===== src/rtl/ex_wb_writeback.sv =====
`default_nettype none
// ============================================================================
//  Module   : ex_wb_writeback
//  Purpose  : Execute stage plus EX/WB pipeline register of the 8-bit
//             pipelined core. Computes the result of the decoded ID/EX
//             operation, registers it, and drives the register-file write
//             port. When the instruction in EX/WB writes the register that
//             the current instruction reads, its result is forwarded into
//             operand A.
//  Ports    :
//    Clk               in   1       rising-edge clock
//    Reset             in   1       asynchronous, active-low reset
//    Stall             in   1       hold EX/WB contents this cycle
//    Flush             in   1       load a bubble (no write) this cycle
//    ID_EX_Opcode      in   2       00 NOP, 01 MOV, 10 ADDI, 11 LI
//    ID_EX_RS          in   ADDR_W  source register index
//    ID_EX_RD          in   ADDR_W  destination register index
//    ID_EX_Read_Data   in   DATA_W  register-file read value for RS
//    ID_EX_Imm         in   DATA_W  sign-extended immediate
//    EX_WB_RD          out  ADDR_W  write index to register file
//    EX_WB_Write_Data  out  DATA_W  write data to register file
//    EX_WB_Reg_Write   out  1       write enable to register file
//    Fwd_Active        out  1       forwarding selected this cycle (comb)
//    Retire_Count      out  CNT_W   count of writes loaded into EX/WB
//  Revision : 1.0  initial release
// ============================================================================
module ex_wb_writeback #(
  parameter int DATA_W = 8,
  parameter int ADDR_W = 3,
  parameter int CNT_W  = 16
) (
  input  logic              Clk,
  input  logic              Reset,
  input  logic              Stall,
  input  logic              Flush,
  input  logic [1:0]        ID_EX_Opcode,
  input  logic [ADDR_W-1:0] ID_EX_RS,
  input  logic [ADDR_W-1:0] ID_EX_RD,
  input  logic [DATA_W-1:0] ID_EX_Read_Data,
  input  logic [DATA_W-1:0] ID_EX_Imm,
  output logic [ADDR_W-1:0] EX_WB_RD,
  output logic [DATA_W-1:0] EX_WB_Write_Data,
  output logic              EX_WB_Reg_Write,
  output logic              Fwd_Active,
  output logic [CNT_W-1:0]  Retire_Count
);

  localparam logic [1:0] c_OP_NOP  = 2'b00;
  localparam logic [1:0] c_OP_MOV  = 2'b01;
  localparam logic [1:0] c_OP_ADDI = 2'b10;
  localparam logic [1:0] c_OP_LI   = 2'b11;

  // EX/WB pipeline state
  logic [ADDR_W-1:0] rd_q,   rd_d;
  logic [DATA_W-1:0] data_q, data_d;
  logic              we_q,   we_d;
  logic [CNT_W-1:0]  cnt_q,  cnt_d;

  // Execute-stage combinational signals
  logic              fwd_w;
  logic [DATA_W-1:0] opa_w;
  logic [DATA_W-1:0] result_w;
  logic              valid_w;

  // --------------------------------------------------------------------------
  // Operand A selection. Only a pending write (we_q) may forward, so a bubble
  // left in EX/WB with RD=0 never hijacks a read of register 0.
  // --------------------------------------------------------------------------
  always_comb begin
    fwd_w = we_q && (rd_q == ID_EX_RS);
    opa_w = fwd_w ? data_q : ID_EX_Read_Data;
  end

  // --------------------------------------------------------------------------
  // Result computation; ADDI wraps modulo 2^DATA_W (carry discarded).
  // --------------------------------------------------------------------------
  always_comb begin
    result_w = '0;
    unique case (ID_EX_Opcode)
      c_OP_MOV:  result_w = opa_w;
      c_OP_ADDI: result_w = opa_w + ID_EX_Imm;
      c_OP_LI:   result_w = ID_EX_Imm;
      c_OP_NOP:  result_w = '0;
      default:   result_w = '0;
    endcase
  end

  assign valid_w = (ID_EX_Opcode != c_OP_NOP);

  // --------------------------------------------------------------------------
  // Next-state for EX/WB. Flush has priority over Stall; a stalled entry
  // keeps asserting its write, which is harmless since it rewrites the same
  // value to the same register.
  // --------------------------------------------------------------------------
  always_comb begin
    rd_d   = rd_q;
    data_d = data_q;
    we_d   = we_q;
    cnt_d  = cnt_q;
    if (Flush) begin
      rd_d   = '0;
      data_d = '0;
      we_d   = 1'b0;
    end else if (!Stall) begin
      rd_d   = ID_EX_RD;
      data_d = result_w;
      we_d   = valid_w;
      // Counter wraps silently at 2^CNT_W.
      cnt_d  = cnt_q + CNT_W'(valid_w);
    end
  end

  always_ff @(posedge Clk or negedge Reset) begin
    if (!Reset) begin
      rd_q   <= '0;
      data_q <= '0;
      we_q   <= 1'b0;
      cnt_q  <= '0;
    end else begin
      rd_q   <= rd_d;
      data_q <= data_d;
      we_q   <= we_d;
      cnt_q  <= cnt_d;
    end
  end

  assign EX_WB_RD         = rd_q;
  assign EX_WB_Write_Data = data_q;
  assign EX_WB_Reg_Write  = we_q;
  assign Fwd_Active       = fwd_w;
  assign Retire_Count     = cnt_q;

endmodule
`default_nettype wire


===== config.mk =====
export PLATFORM = asap7
export DESIGN_NAME = ex_wb_writeback
export DESIGN_NICKNAME = d
export VERILOG_FILES = /design/src/rtl/ex_wb_writeback.sv
export SDC_FILE = /design/constraint.sdc
export NUM_CORES = 1
export LEC_CHECK = 0
export ABC_AREA = 1
export BUFFER_PORTS_ARGS = -buffer_cell BUFx2_ASAP7_75t_R
export CELL_PAD_IN_SITES_DETAIL_PLACEMENT = 2
export CELL_PAD_IN_SITES_GLOBAL_PLACEMENT = 2
export CORE_ASPECT_RATIO = 0.8
export CORE_UTILIZATION = 37
export CORNER = TC
export CTS_BUF_LIST = BUFx4_ASAP7_75t_R BUFx8_ASAP7_75t_R
export DETAILED_ROUTE_END_ITERATION = 16
export PLACE_DENSITY_LB_ADDON = 0.15
export SLEW_MARGIN = 10
export SYNTH_ARGS = -nofsm -noshare
export SYNTH_HDL_FRONTEND = slang
export SYNTH_SLANG_ARGS = --single-unit

===== constraint.sdc =====
# times in ps, capacitances in fF
create_clock -name Clk -period 560 [get_ports Clk]
set_input_delay 0 -clock Clk [delete_from_list [all_inputs] [get_ports Clk]]
set_output_delay 0 -clock Clk [all_outputs]
set_load 1 [all_outputs]

===== asap7_excerpts/config.mk =====
# From asap7/config.mk (excerpt)
# A value set with ?= is a default, which the design's own settings replace.
export DONT_USE_CELLS          = *x1p*_ASAP7* *xp*_ASAP7*
export DONT_USE_CELLS          += SDF* ICG*
export IO_PLACER_H             ?= M4
export IO_PLACER_V             ?= M5
export MIN_ROUTING_LAYER       ?= M2
export MIN_CLK_ROUTING_LAYER   ?= M4
export MAX_ROUTING_LAYER       ?= M7

===== asap7_excerpts/tech.lef =====
# From asap7/lef/asap7_tech_1x_201209.lef (excerpt)
LAYER M1
  TYPE ROUTING ;
  DIRECTION VERTICAL ;
  PITCH 0.036 ;
  WIDTH 0.018 ;
END M1
LAYER M2
  TYPE ROUTING ;
  DIRECTION HORIZONTAL ;
  WIDTH 0.018 ;
  PITCH 0.045 0.036 ;
END M2
LAYER M3
  TYPE ROUTING ;
  DIRECTION VERTICAL ;
  PITCH 0.036 ;
  WIDTH 0.018 ;
END M3
LAYER M4
  TYPE ROUTING ;
  DIRECTION HORIZONTAL ;
  PITCH 0.048 ;
  WIDTH 0.024 ;
END M4
LAYER M5
  TYPE ROUTING ;
  DIRECTION VERTICAL ;
  PITCH 0.048 ;
  WIDTH 0.024 ;
END M5
LAYER M6
  TYPE ROUTING ;
  DIRECTION HORIZONTAL ;
  PITCH 0.064 ;
  WIDTH 0.032 ;
END M6
LAYER M7
  TYPE ROUTING ;
  DIRECTION VERTICAL ;
  PITCH 0.064 ;
  WIDTH 0.032 ;
  TYPE ROUTING ;
  DIRECTION VERTICAL ;
END M7
# From asap7/lef/asap7sc7p5t_28_R_1x_220121a.lef (excerpt)
SITE asap7sc7p5t
  CLASS CORE ;
  SIZE 0.054 BY 0.270 ;
END asap7sc7p5t

===== asap7_excerpts/setRC.tcl =====
# From asap7/setRC.tcl (excerpt)
# kohm/um and fF/um, for estimates until the routed wires are extracted.
set_layer_rc -layer M2 -resistance 4.62311E-02 -capacitance 1.84542E-01
set_layer_rc -layer M3 -resistance 3.63251E-02 -capacitance 1.53955E-01
set_layer_rc -layer M4 -resistance 2.03083E-02 -capacitance 1.89434E-01
set_layer_rc -layer M5 -resistance 1.93005E-02 -capacitance 1.71593E-01
set_layer_rc -layer M6 -resistance 1.18619E-02 -capacitance 1.76146E-01
set_layer_rc -layer M7 -resistance 1.25311E-02 -capacitance 1.47030E-01
set_wire_rc -signal -resistance 3.23151E-02 -capacitance 1.73323E-01
set_wire_rc -clock -resistance 5.13971E-02 -capacitance 1.44549E-01

===== asap7_excerpts/cells.lib =====
/* Parts of the Liberty data used for synthesis and timing (excerpt, values as in the source).
   Cells: for some kinds of gate, the type with the most total area after synthesis. Some cells of
   the worst setup path after synthesis are included. Some of that path's arcs have their delay
   table, in full. Where several tables fit an arc's edges, the slowest sets its delay; tables that
   set no delay on this path are left out. All files have the units and conditions of the first.
   Other cells, attributes and tables are omitted. */
/* asap7/lib/NLDM/asap7sc7p5t_AO_RVT_TT_nldm_211120.lib.gz */
library (asap7sc7p5t_AO_RVT_TT_nldm_211120) {
  delay_model : table_lookup;
  capacitive_load_unit (1,ff);
  leakage_power_unit : "1pW";
  time_unit : "1ps";
  voltage_unit : "1V";
  input_threshold_pct_fall : 50;
  input_threshold_pct_rise : 50;
  nom_temperature : 25;
  nom_voltage : 0.7;
  output_threshold_pct_fall : 50;
  output_threshold_pct_rise : 50;
  slew_lower_threshold_pct_fall : 10;
  slew_lower_threshold_pct_rise : 10;
  slew_upper_threshold_pct_fall : 90;
  slew_upper_threshold_pct_rise : 90;
  operating_conditions (PVT_0P7V_25C) {
    process : 1;
    temperature : 25;
    voltage : 0.7;
  }
  lu_table_template (delay_template_7x7_x1) {
    variable_1 : input_net_transition;
    variable_2 : total_output_net_capacitance;
  }
  cell (AOI21x1_ASAP7_75t_R) {
    area : 0.11664;
    leakage_power () {
      value : 126.959;
    }
    pin (Y) {
      direction : output;
      function : "(!A1 * !B) + (!A2 * !B)";
      max_capacitance : 23.04;
      timing () {
        related_pin : "A2";
        timing_sense : negative_unate;
        timing_type : combinational;
        cell_fall (delay_template_7x7_x1) {
          index_1 ("5, 10, 20, 40, 80, 160, 320");
          index_2 ("0.36, 0.72, 1.44, 2.88, 5.76, 11.52, 23.04");
          values ( \
            "6.73673, 7.811, 9.91174, 14.0489, 22.2616, 38.611, 71.2848", \
            "7.90629, 9.02455, 11.1392, 15.2868, 23.5011, 39.8788, 72.515", \
            "9.68339, 10.9649, 13.3614, 17.7008, 25.9404, 42.3269, 74.9015", \
            "12.2613, 13.8808, 16.7794, 21.8327, 30.7354, 47.1422, 79.8268", \
            "15.6422, 17.7701, 21.5903, 27.9274, 38.5339, 56.5924, 89.5696", \
            "19.6547, 22.5813, 27.8031, 36.315, 50.07, 71.9554, 108.557", \
            "24.397, 28.3656, 35.4219, 46.8271, 65.4933, 93.9671, 138.275" \
          );
        }
      }
    }
    pin (A1) {
      direction : input;
      capacitance : 1.11252;
      rise_capacitance : 1.09883;
      fall_capacitance : 1.11252;
    }
    pin (A2) {
      direction : input;
      capacitance : 0.963289;
      rise_capacitance : 0.963289;
      fall_capacitance : 0.962465;
    }
    pin (B) {
      direction : input;
      capacitance : 1.13437;
      rise_capacitance : 1.13437;
      fall_capacitance : 1.1324;
    }
  }
}
/* asap7/lib/NLDM/asap7sc7p5t_OA_RVT_TT_nldm_211120.lib.gz */
library (asap7sc7p5t_OA_RVT_TT_nldm_211120) {
  cell (OAI21x1_ASAP7_75t_R) {
    area : 0.11664;
    leakage_power () {
      value : 140.085;
    }
    pin (Y) {
      direction : output;
      function : "(!A1 * !A2) + (!B)";
      max_capacitance : 46.08;
    }
    pin (A1) {
      direction : input;
      capacitance : 1.1124;
      rise_capacitance : 1.1124;
      fall_capacitance : 1.09705;
    }
    pin (A2) {
      direction : input;
      capacitance : 0.952497;
      rise_capacitance : 0.952497;
      fall_capacitance : 0.952422;
    }
    pin (B) {
      direction : input;
      capacitance : 1.25069;
      rise_capacitance : 1.24855;
      fall_capacitance : 1.25069;
    }
  }
}
/* asap7/lib/NLDM/asap7sc7p5t_SEQ_RVT_TT_nldm_220123.lib */
library (asap7sc7p5t_SEQ_RVT_TT_nldm_220123) {
  cell (DFFASRHQNx1_ASAP7_75t_R) {
    area : 0.37908;
    leakage_power () {
      value : 288.555;
    }
    pin (QN) {
      direction : output;
      function : "IQN";
      max_capacitance : 46.08;
    }
    pin (CLK) {
      direction : input;
      capacitance : 0.462899;
      rise_capacitance : 0.462899;
      fall_capacitance : 0.461096;
    }
    pin (D) {
      direction : input;
      capacitance : 0.561679;
      rise_capacitance : 0.561679;
      fall_capacitance : 0.558755;
    }
    pin (RESETN) {
      direction : input;
      capacitance : 0.73979;
      rise_capacitance : 0.73979;
      fall_capacitance : 0.737324;
    }
    pin (SETN) {
      direction : input;
      capacitance : 1.07945;
      rise_capacitance : 1.07724;
      fall_capacitance : 1.07945;
    }
    ff (IQN,IQNN) {
      clear : "!SETN";
      clocked_on : "CLK";
      next_state : "!D";
      preset : "!RESETN";
    }
  }
}
/* asap7/lib/NLDM/asap7sc7p5t_SIMPLE_RVT_TT_nldm_211120.lib.gz */
library (asap7sc7p5t_SIMPLE_RVT_TT_nldm_211120) {
  lu_table_template (delay_template_7x7_x1) {
    variable_1 : input_net_transition;
    variable_2 : total_output_net_capacitance;
  }
  cell (NAND2x1_ASAP7_75t_R) {
    area : 0.08748;
    pin (Y) {
      direction : output;
      function : "(!A) + (!B)";
      max_capacitance : 46.08;
      timing () {
        related_pin : "B";
        timing_sense : negative_unate;
        timing_type : combinational;
        cell_fall (delay_template_7x7_x1) {
          index_1 ("5, 10, 20, 40, 80, 160, 320");
          index_2 ("0.72, 1.44, 2.88, 5.76, 11.52, 23.04, 46.08");
          values ( \
            "6.5223, 8.65977, 12.8212, 21.0656, 37.5115, 70.413, 136.198", \
            "8.14373, 10.2745, 14.4145, 22.6994, 39.1016, 72.107, 137.834", \
            "10.2158, 13.1088, 17.7457, 25.9856, 42.3784, 75.3163, 141.036", \
            "12.9037, 16.8992, 23.1671, 32.7547, 49.335, 82.1571, 147.899", \
            "15.9811, 21.3879, 30.0204, 43.0511, 62.8081, 95.4389, 161.352", \
            "19.2702, 26.6206, 38.4652, 56.308, 82.4591, 122.475, 188.335", \
            "21.6028, 31.7518, 47.6553, 72.2157, 108.6, 161.703, 241.635" \
          );
        }
      }
    }
    pin (A) {
      direction : input;
      capacitance : 0.990183;
      rise_capacitance : 0.990183;
      fall_capacitance : 0.953971;
    }
    pin (B) {
      direction : input;
      capacitance : 0.990331;
      rise_capacitance : 0.988843;
      fall_capacitance : 0.990331;
    }
  }
  cell (XOR2x2_ASAP7_75t_R) {
    area : 0.16038;
    leakage_power () {
      value : 239.295;
    }
    pin (Y) {
      direction : output;
      function : "(A * !B) + (!A * B)";
      max_capacitance : 92.16;
      timing () {
        related_pin : "A";
        timing_sense : negative_unate;
        timing_type : combinational;
        when : "B";
        cell_rise (delay_template_7x7_x1) {
          index_1 ("5, 10, 20, 40, 80, 160, 320");
          index_2 ("1.44, 2.88, 5.76, 11.52, 23.04, 46.08, 92.16");
          values ( \
            "32.1664, 35.9781, 42.4961, 54.3811, 77.389, 123.055, 214.219", \
            "33.7981, 37.603, 44.1245, 56.008, 79.0165, 124.686, 215.851", \
            "37.0541, 40.8184, 47.3287, 59.2474, 82.2672, 127.932, 219.091", \
            "42.2355, 46.0374, 52.5525, 64.4496, 87.4534, 133.127, 224.293", \
            "49.7168, 53.4988, 60.0022, 71.8853, 94.9062, 140.581, 231.742", \
            "60.4818, 64.2792, 70.7983, 82.6947, 105.759, 151.316, 242.581", \
            "75.8531, 79.6903, 86.2592, 98.2232, 121.258, 166.924, 257.978" \
          );
        }
      }
    }
    pin (A) {
      direction : input;
      capacitance : 0.920837;
      rise_capacitance : 0.839147;
      fall_capacitance : 0.920837;
    }
    pin (B) {
      direction : input;
      capacitance : 0.972031;
      rise_capacitance : 0.972031;
      fall_capacitance : 0.964337;
    }
  }
}

The excerpt's cells in the synthesized netlist
- instances and area (cell ; count ; total area (um^2)):
    DFFASRHQNx1 ; 28 ; 10.614
    XOR2x2 ; 20 ; 3.208
    AOI21x1 ; 25 ; 2.916
    OAI21x1 ; 25 ; 2.916
    NAND2x1 ; 24 ; 2.100
    other types (23) ; 164 ; 14.609
    total ; 286 ; 36.363

Cell delays on the worst setup path before layout
No wires, ideal clock.
- path kind: register -> register
- clock arrival at the launching flip-flop: 0.0 ps
- arc by arc (cell ; pins ; transitions ; input slew (ps) ; fanout ; output load (fF) ; cell delay (ps) ; arrival at the output (ps)):
    DFFASRHQNx1 ; CLK->QN ; rise->fall ; 0.0 ; 3 ; 2.24 ; 61.4 ; 61.4
    OR2x2 ; A->Y ; fall->fall ; 33.5 ; 1 ; 1.85 ; 31.4 ; 92.8
    NAND2x2 ; A->Y ; fall->rise ; 13.0 ; 8 ; 12.28 ; 35.0 ; 127.8
    INVx6 ; A->Y ; rise->fall ; 60.9 ; 7 ; 8.07 ; 19.6 ; 147.4
    NAND2x2 ; A->Y ; fall->rise ; 22.3 ; 6 ; 8.11 ; 30.1 ; 177.5
    NAND2x1 ; B->Y ; rise->fall ; 43.7 ; 2 ; 1.49 ; 17.5 ; 195.0
    AOI21x1 ; A2->Y ; fall->rise ; 20.7 ; 2 ; 2.76 ; 22.5 ; 217.5
    INVx3 ; A->Y ; rise->fall ; 31.7 ; 3 ; 3.01 ; 13.3 ; 230.8
    FAx1 ; CI->CON ; fall->rise ; 14.3 ; 2 ; 1.83 ; 30.3 ; 261.1
    INVx1 ; A->Y ; rise->fall ; 52.9 ; 2 ; 2.35 ; 24.5 ; 285.6
    NOR3x1 ; C->Y ; fall->rise ; 27.6 ; 2 ; 1.57 ; 20.7 ; 306.3
    OAI21x1 ; A2->Y ; rise->fall ; 26.3 ; 2 ; 1.87 ; 16.0 ; 322.2
    XOR2x2 ; A->Y ; fall->rise ; 23.1 ; 1 ; 0.96 ; 36.6 ; 358.9
    AOI21x1 ; A2->Y ; rise->fall ; 11.0 ; 1 ; 1.07 ; 10.3 ; 369.1
    OAI22x1 ; A1->Y ; fall->rise ; 18.8 ; 1 ; 0.56 ; 12.9 ; 382.0
- arrival time: 382.0 ps
- required time: 533.6 ps
- path slack: 151.7 ps

==> flow_summary.yaml <==
status:
  status: "finished clean"
clock_network:
  clk_pin_slew_ps: 31
  clock_latency_ps: 56
  cts.sinks: 28
  h-tree-depth: 1
  clock-root-buffer: "BUFx4"
  cts_tree: "done"
  cts_setup_buffers: 0
  clk_path_buf_depth: 2
  numCtsBuffers: 3
  post_cts_resize_count: 0
  ctsHoldBuffers: 28
worst_setup_path:
  crit_buf_inv: 4
  cp-end-kind: "register"
  rr_startpoint: "EX_WB_RD[0]"
  crit_required_ps: 599
  arrival_ps: 494
  cp_slowest_cell: "DFFASRHQNx1"
  crit_family: "simple AND/OR/NAND/NOR gates"
  max_stage_delay_ps: 73
  startpoint: "EX_WB_RD[0]"
  worstSetupStartpointType: "register"
  path_cells: "OR2x2, NAND2x2, INVx6, NAND2x2, NAND2x1, AOI21x1, INVx3, FAx1, INVx1, NOR3x1, OAI21x1, XOR2x2, AOI21x1, BUFx2, OAI22x1"
  crit_type: "reg2reg"
  crit_fanout: 8
timing:
  finalCritPeriodShare_pct: 81.28
  fin_skew_ps: 4.832
  hold_ws_ps: 1.037
  maxSlewViolCount: 0
  slew_headroom_pct: 58.26
  finalSetupViolCount: 0
  fmax_mhz: 2197
  fin_crit_ps: 455.1
  tightest_slew_ps: 133.6
  hold_viol: 0
  setup_tns_ps: 0
  rsz0062_at_grt: "no"
detailed_routing:
  wl_m3_um: 381
  firstDrtPassIters: 3
  ant_nets: 0
  wl_per_cell_um: 1.794
  num_vias: 2733
  drt_iter0_drc: 38
  drc_errors: 0
  via_per_inst: 5.928
  drt-total-wl_um: 827
  wl_m2_um: 373
  wl_m4_um: 51
layout:
  multi_input_area_um2: 22.23
  final_net_count: 428
  syn2layout_area_growth_pct: 24.94
  num-fill-cells: 679
  drive_gt1_share_pct: 34.01
  stdcell_area_um2: 45.43
  register_area_um2: 10.61
  diodes: 0
floorplanning:
  ios: 57
  core_um2: 95.18
  die_area_um2: 142.2
  die_h_um: 10.87
  die_w_um: 13.08
  rows: 32
  start_util_pct: 38.21
logic_synthesis:
  yosysWarnings: 1
  postSynthCellCount: 286
  synth_flop_cell: "DFFASRHQNx1"
  synth_top_area_share_pct: 29.19
  synthTopCellsByArea: "DFFASRHQNx1 (29%), XOR2x2 (8.8%), AOI21x1 (8.0%)"
  synth-async-reset-ratio_pct: 100.0
  avgSynthCellArea_um2: 0.1271
  netlist_area_um2: 36.36
  ys_seq_area_share_pct: 29.19
  synth_cell_types: 28
  synth-seq-cells: 28
  synth_top_cell_by_area: "DFFASRHQNx1"
flow_run:
  max_cap_viol_count: 0
grt:
  grt_max_degree: 29
  grt_pass1_vias: 2783
  grt_pass1_wl_um: 1344
  grt-ovfl-total: 0
  track_usage_pct: 7.273
power_and_ir_drop:
  ir_worst_vdd_v: 0.001152
  p_leak_nw: 30.43
  p_per_area_mw_per_mm2: 4287
  power_mw: 0.1948
place:
  placed_area_um2: 43.08
  port_buffers: 56
  gp_congestion: 0.5281
  hpwl_um: 670.1
hold_path:
  hold_class: "in2reg"
  min_from: "Stall"
[synth_stat cells, types with 6 or more instances]
| library cell | n |
|---|---|
| AO22x1 | 8 |
| OAI21x1 | 25 |
| AO21x1 | 8 |
| AOI21x1 | 25 |
| NAND3x1 | 6 |
| XOR2x2 | 20 |
| NOR3x1 | 8 |
| INVx1 | 63 |
| NAND2x2 | 7 |
| NOR2x1 | 25 |
| DFFASRHQNx1 | 28 |
| NOR2x2 | 8 |
| NAND2x1 | 24 |
[sequential cells by signal, summed over array words and instances, names as in the netlist]
signal,flops
EX_WB_RD,3
Retire_Count,16
EX_WB_Write_Data,8
EX_WB_Reg_Write,1
[power breakdown]
| group | internal (mW) | switching (mW) | leakage, nW | total (mW) |
|---|---|---|---|---|
| clock network | 0.00989 | 0.0178 | 0.358 | 0.0277 |
| logic | 0.0446 | 0.0536 | 25.6 | 0.0982 |
| registers | 0.0599 | 0.00894 | 4.50 | 0.0689 |
[worst paths after layout]
path	slack, ps	cells past startpoint	endpoint
max in group asynchronous	521	4	Retire_Count[3]
min in group asynchronous	8	4	Retire_Count[12]
max reg2reg	105	15	EX_WB_Write_Data[4]
min	1	3	Retire_Count[13]
min reg2reg	57	1	EX_WB_Write_Data[0]
max	105	15	EX_WB_Write_Data[4]
[worst reg2reg max path: cells and delay by family (launching register included)]
| kind | cells | stage delay (ps) |
|---|---|---|
| compound gates | 4 | 62 |
| xor+xnor | 1 | 38 |
| fa+ha+maj | 1 | 33 |
| buf+inv | 4 | 85 |
| flops | 1 | 73 |
| simple gates | 5 | 148 |
[final cells by class]
cell class | instances | share of cell area (%)
Multi-Input combinational cell | 187 | 48.94
Sequential cell | 28 | 23.36
Timing Repair Buffer | 84 | 13.48
Inverter | 67 | 6.739
Tap cell | 64 | 4.108
Tie cell | 28 | 2.696
Clock buffer | 3 | 0.6739
[kinds of logic after synthesis]
group / after synthesis / share of synthesized area (%)
flops: 28 / 29.19
buf+inv: 70 / 9.543
simple gates: 89 / 26.70
fa+ha+maj: 1 / 0.5613
compound gates: 74 / 23.74
xor+xnor: 23 / 10.14
other cells: 1 / 0.1203
[metal layers]
layer / share of wire [%] / track usage (%) / vias up
M6: 0 / 0 / 0
M5: 2.4 / 1.225 / 0
M3: 46 / 14.06 / 95
M7: 0 / 0 / -
M4: 6.2 / 1.973 / 30
M2: 45 / 18.20 / 1513
M1: - / - / 1095
[stage by stage]
stage	util [%]	setup WS [ps]	std cells
2_1_floorplan	-	151.7	313
3_3_place_gp	45.27	131.4	430
3_5_place_dp	45.27	119.2	430
4_1_cts	47.73	103.7	461
5_1_grt	47.73	83.81	461
6_report	47.73	104.9	461
[placed cells by master, fill, tap and decap left out]
| master | netlist | layout |
|---|---|---|
| BUFx2 | 2 | 84 |
| INVx1 | 63 | 63 |
| DFFASRHQNx1 | 28 | 28 |
| TIEHIx1 | 1 | 28 |
| AOI21x1 | 25 | 25 |
| NOR2x1 | 25 | 25 |
| OAI21x1 | 25 | 25 |
| NAND2x1 | 24 | 24 |
| XOR2x2 | 20 | 20 |
| NOR2x2 | 8 | 8 |
| AO21x1 | 8 | 8 |
| AO22x1 | 8 | 8 |
| NOR3x1 | 8 | 8 |
| NAND2x2 | 7 | 7 |
| NAND3x1 | 6 | 6 |
| AND2x2 | 4 | 4 |
| AND3x1 | 4 | 4 |
| AO32x1 | 4 | 4 |
| XNOR2x2 | 3 | 3 |
| OAI22x1 | 3 | 3 |
| BUFx4 | 0 | 3 |
| OR2x2 | 2 | 2 |
| INVx2 | 2 | 2 |
| INVx6 | 1 | 1 |
| INVx3 | 1 | 1 |
| AO221x1 | 1 | 1 |
| AND5x1 | 1 | 1 |
| FAx1 | 1 | 1 |
Note: power is estimated with default switching activity, not from simulation.
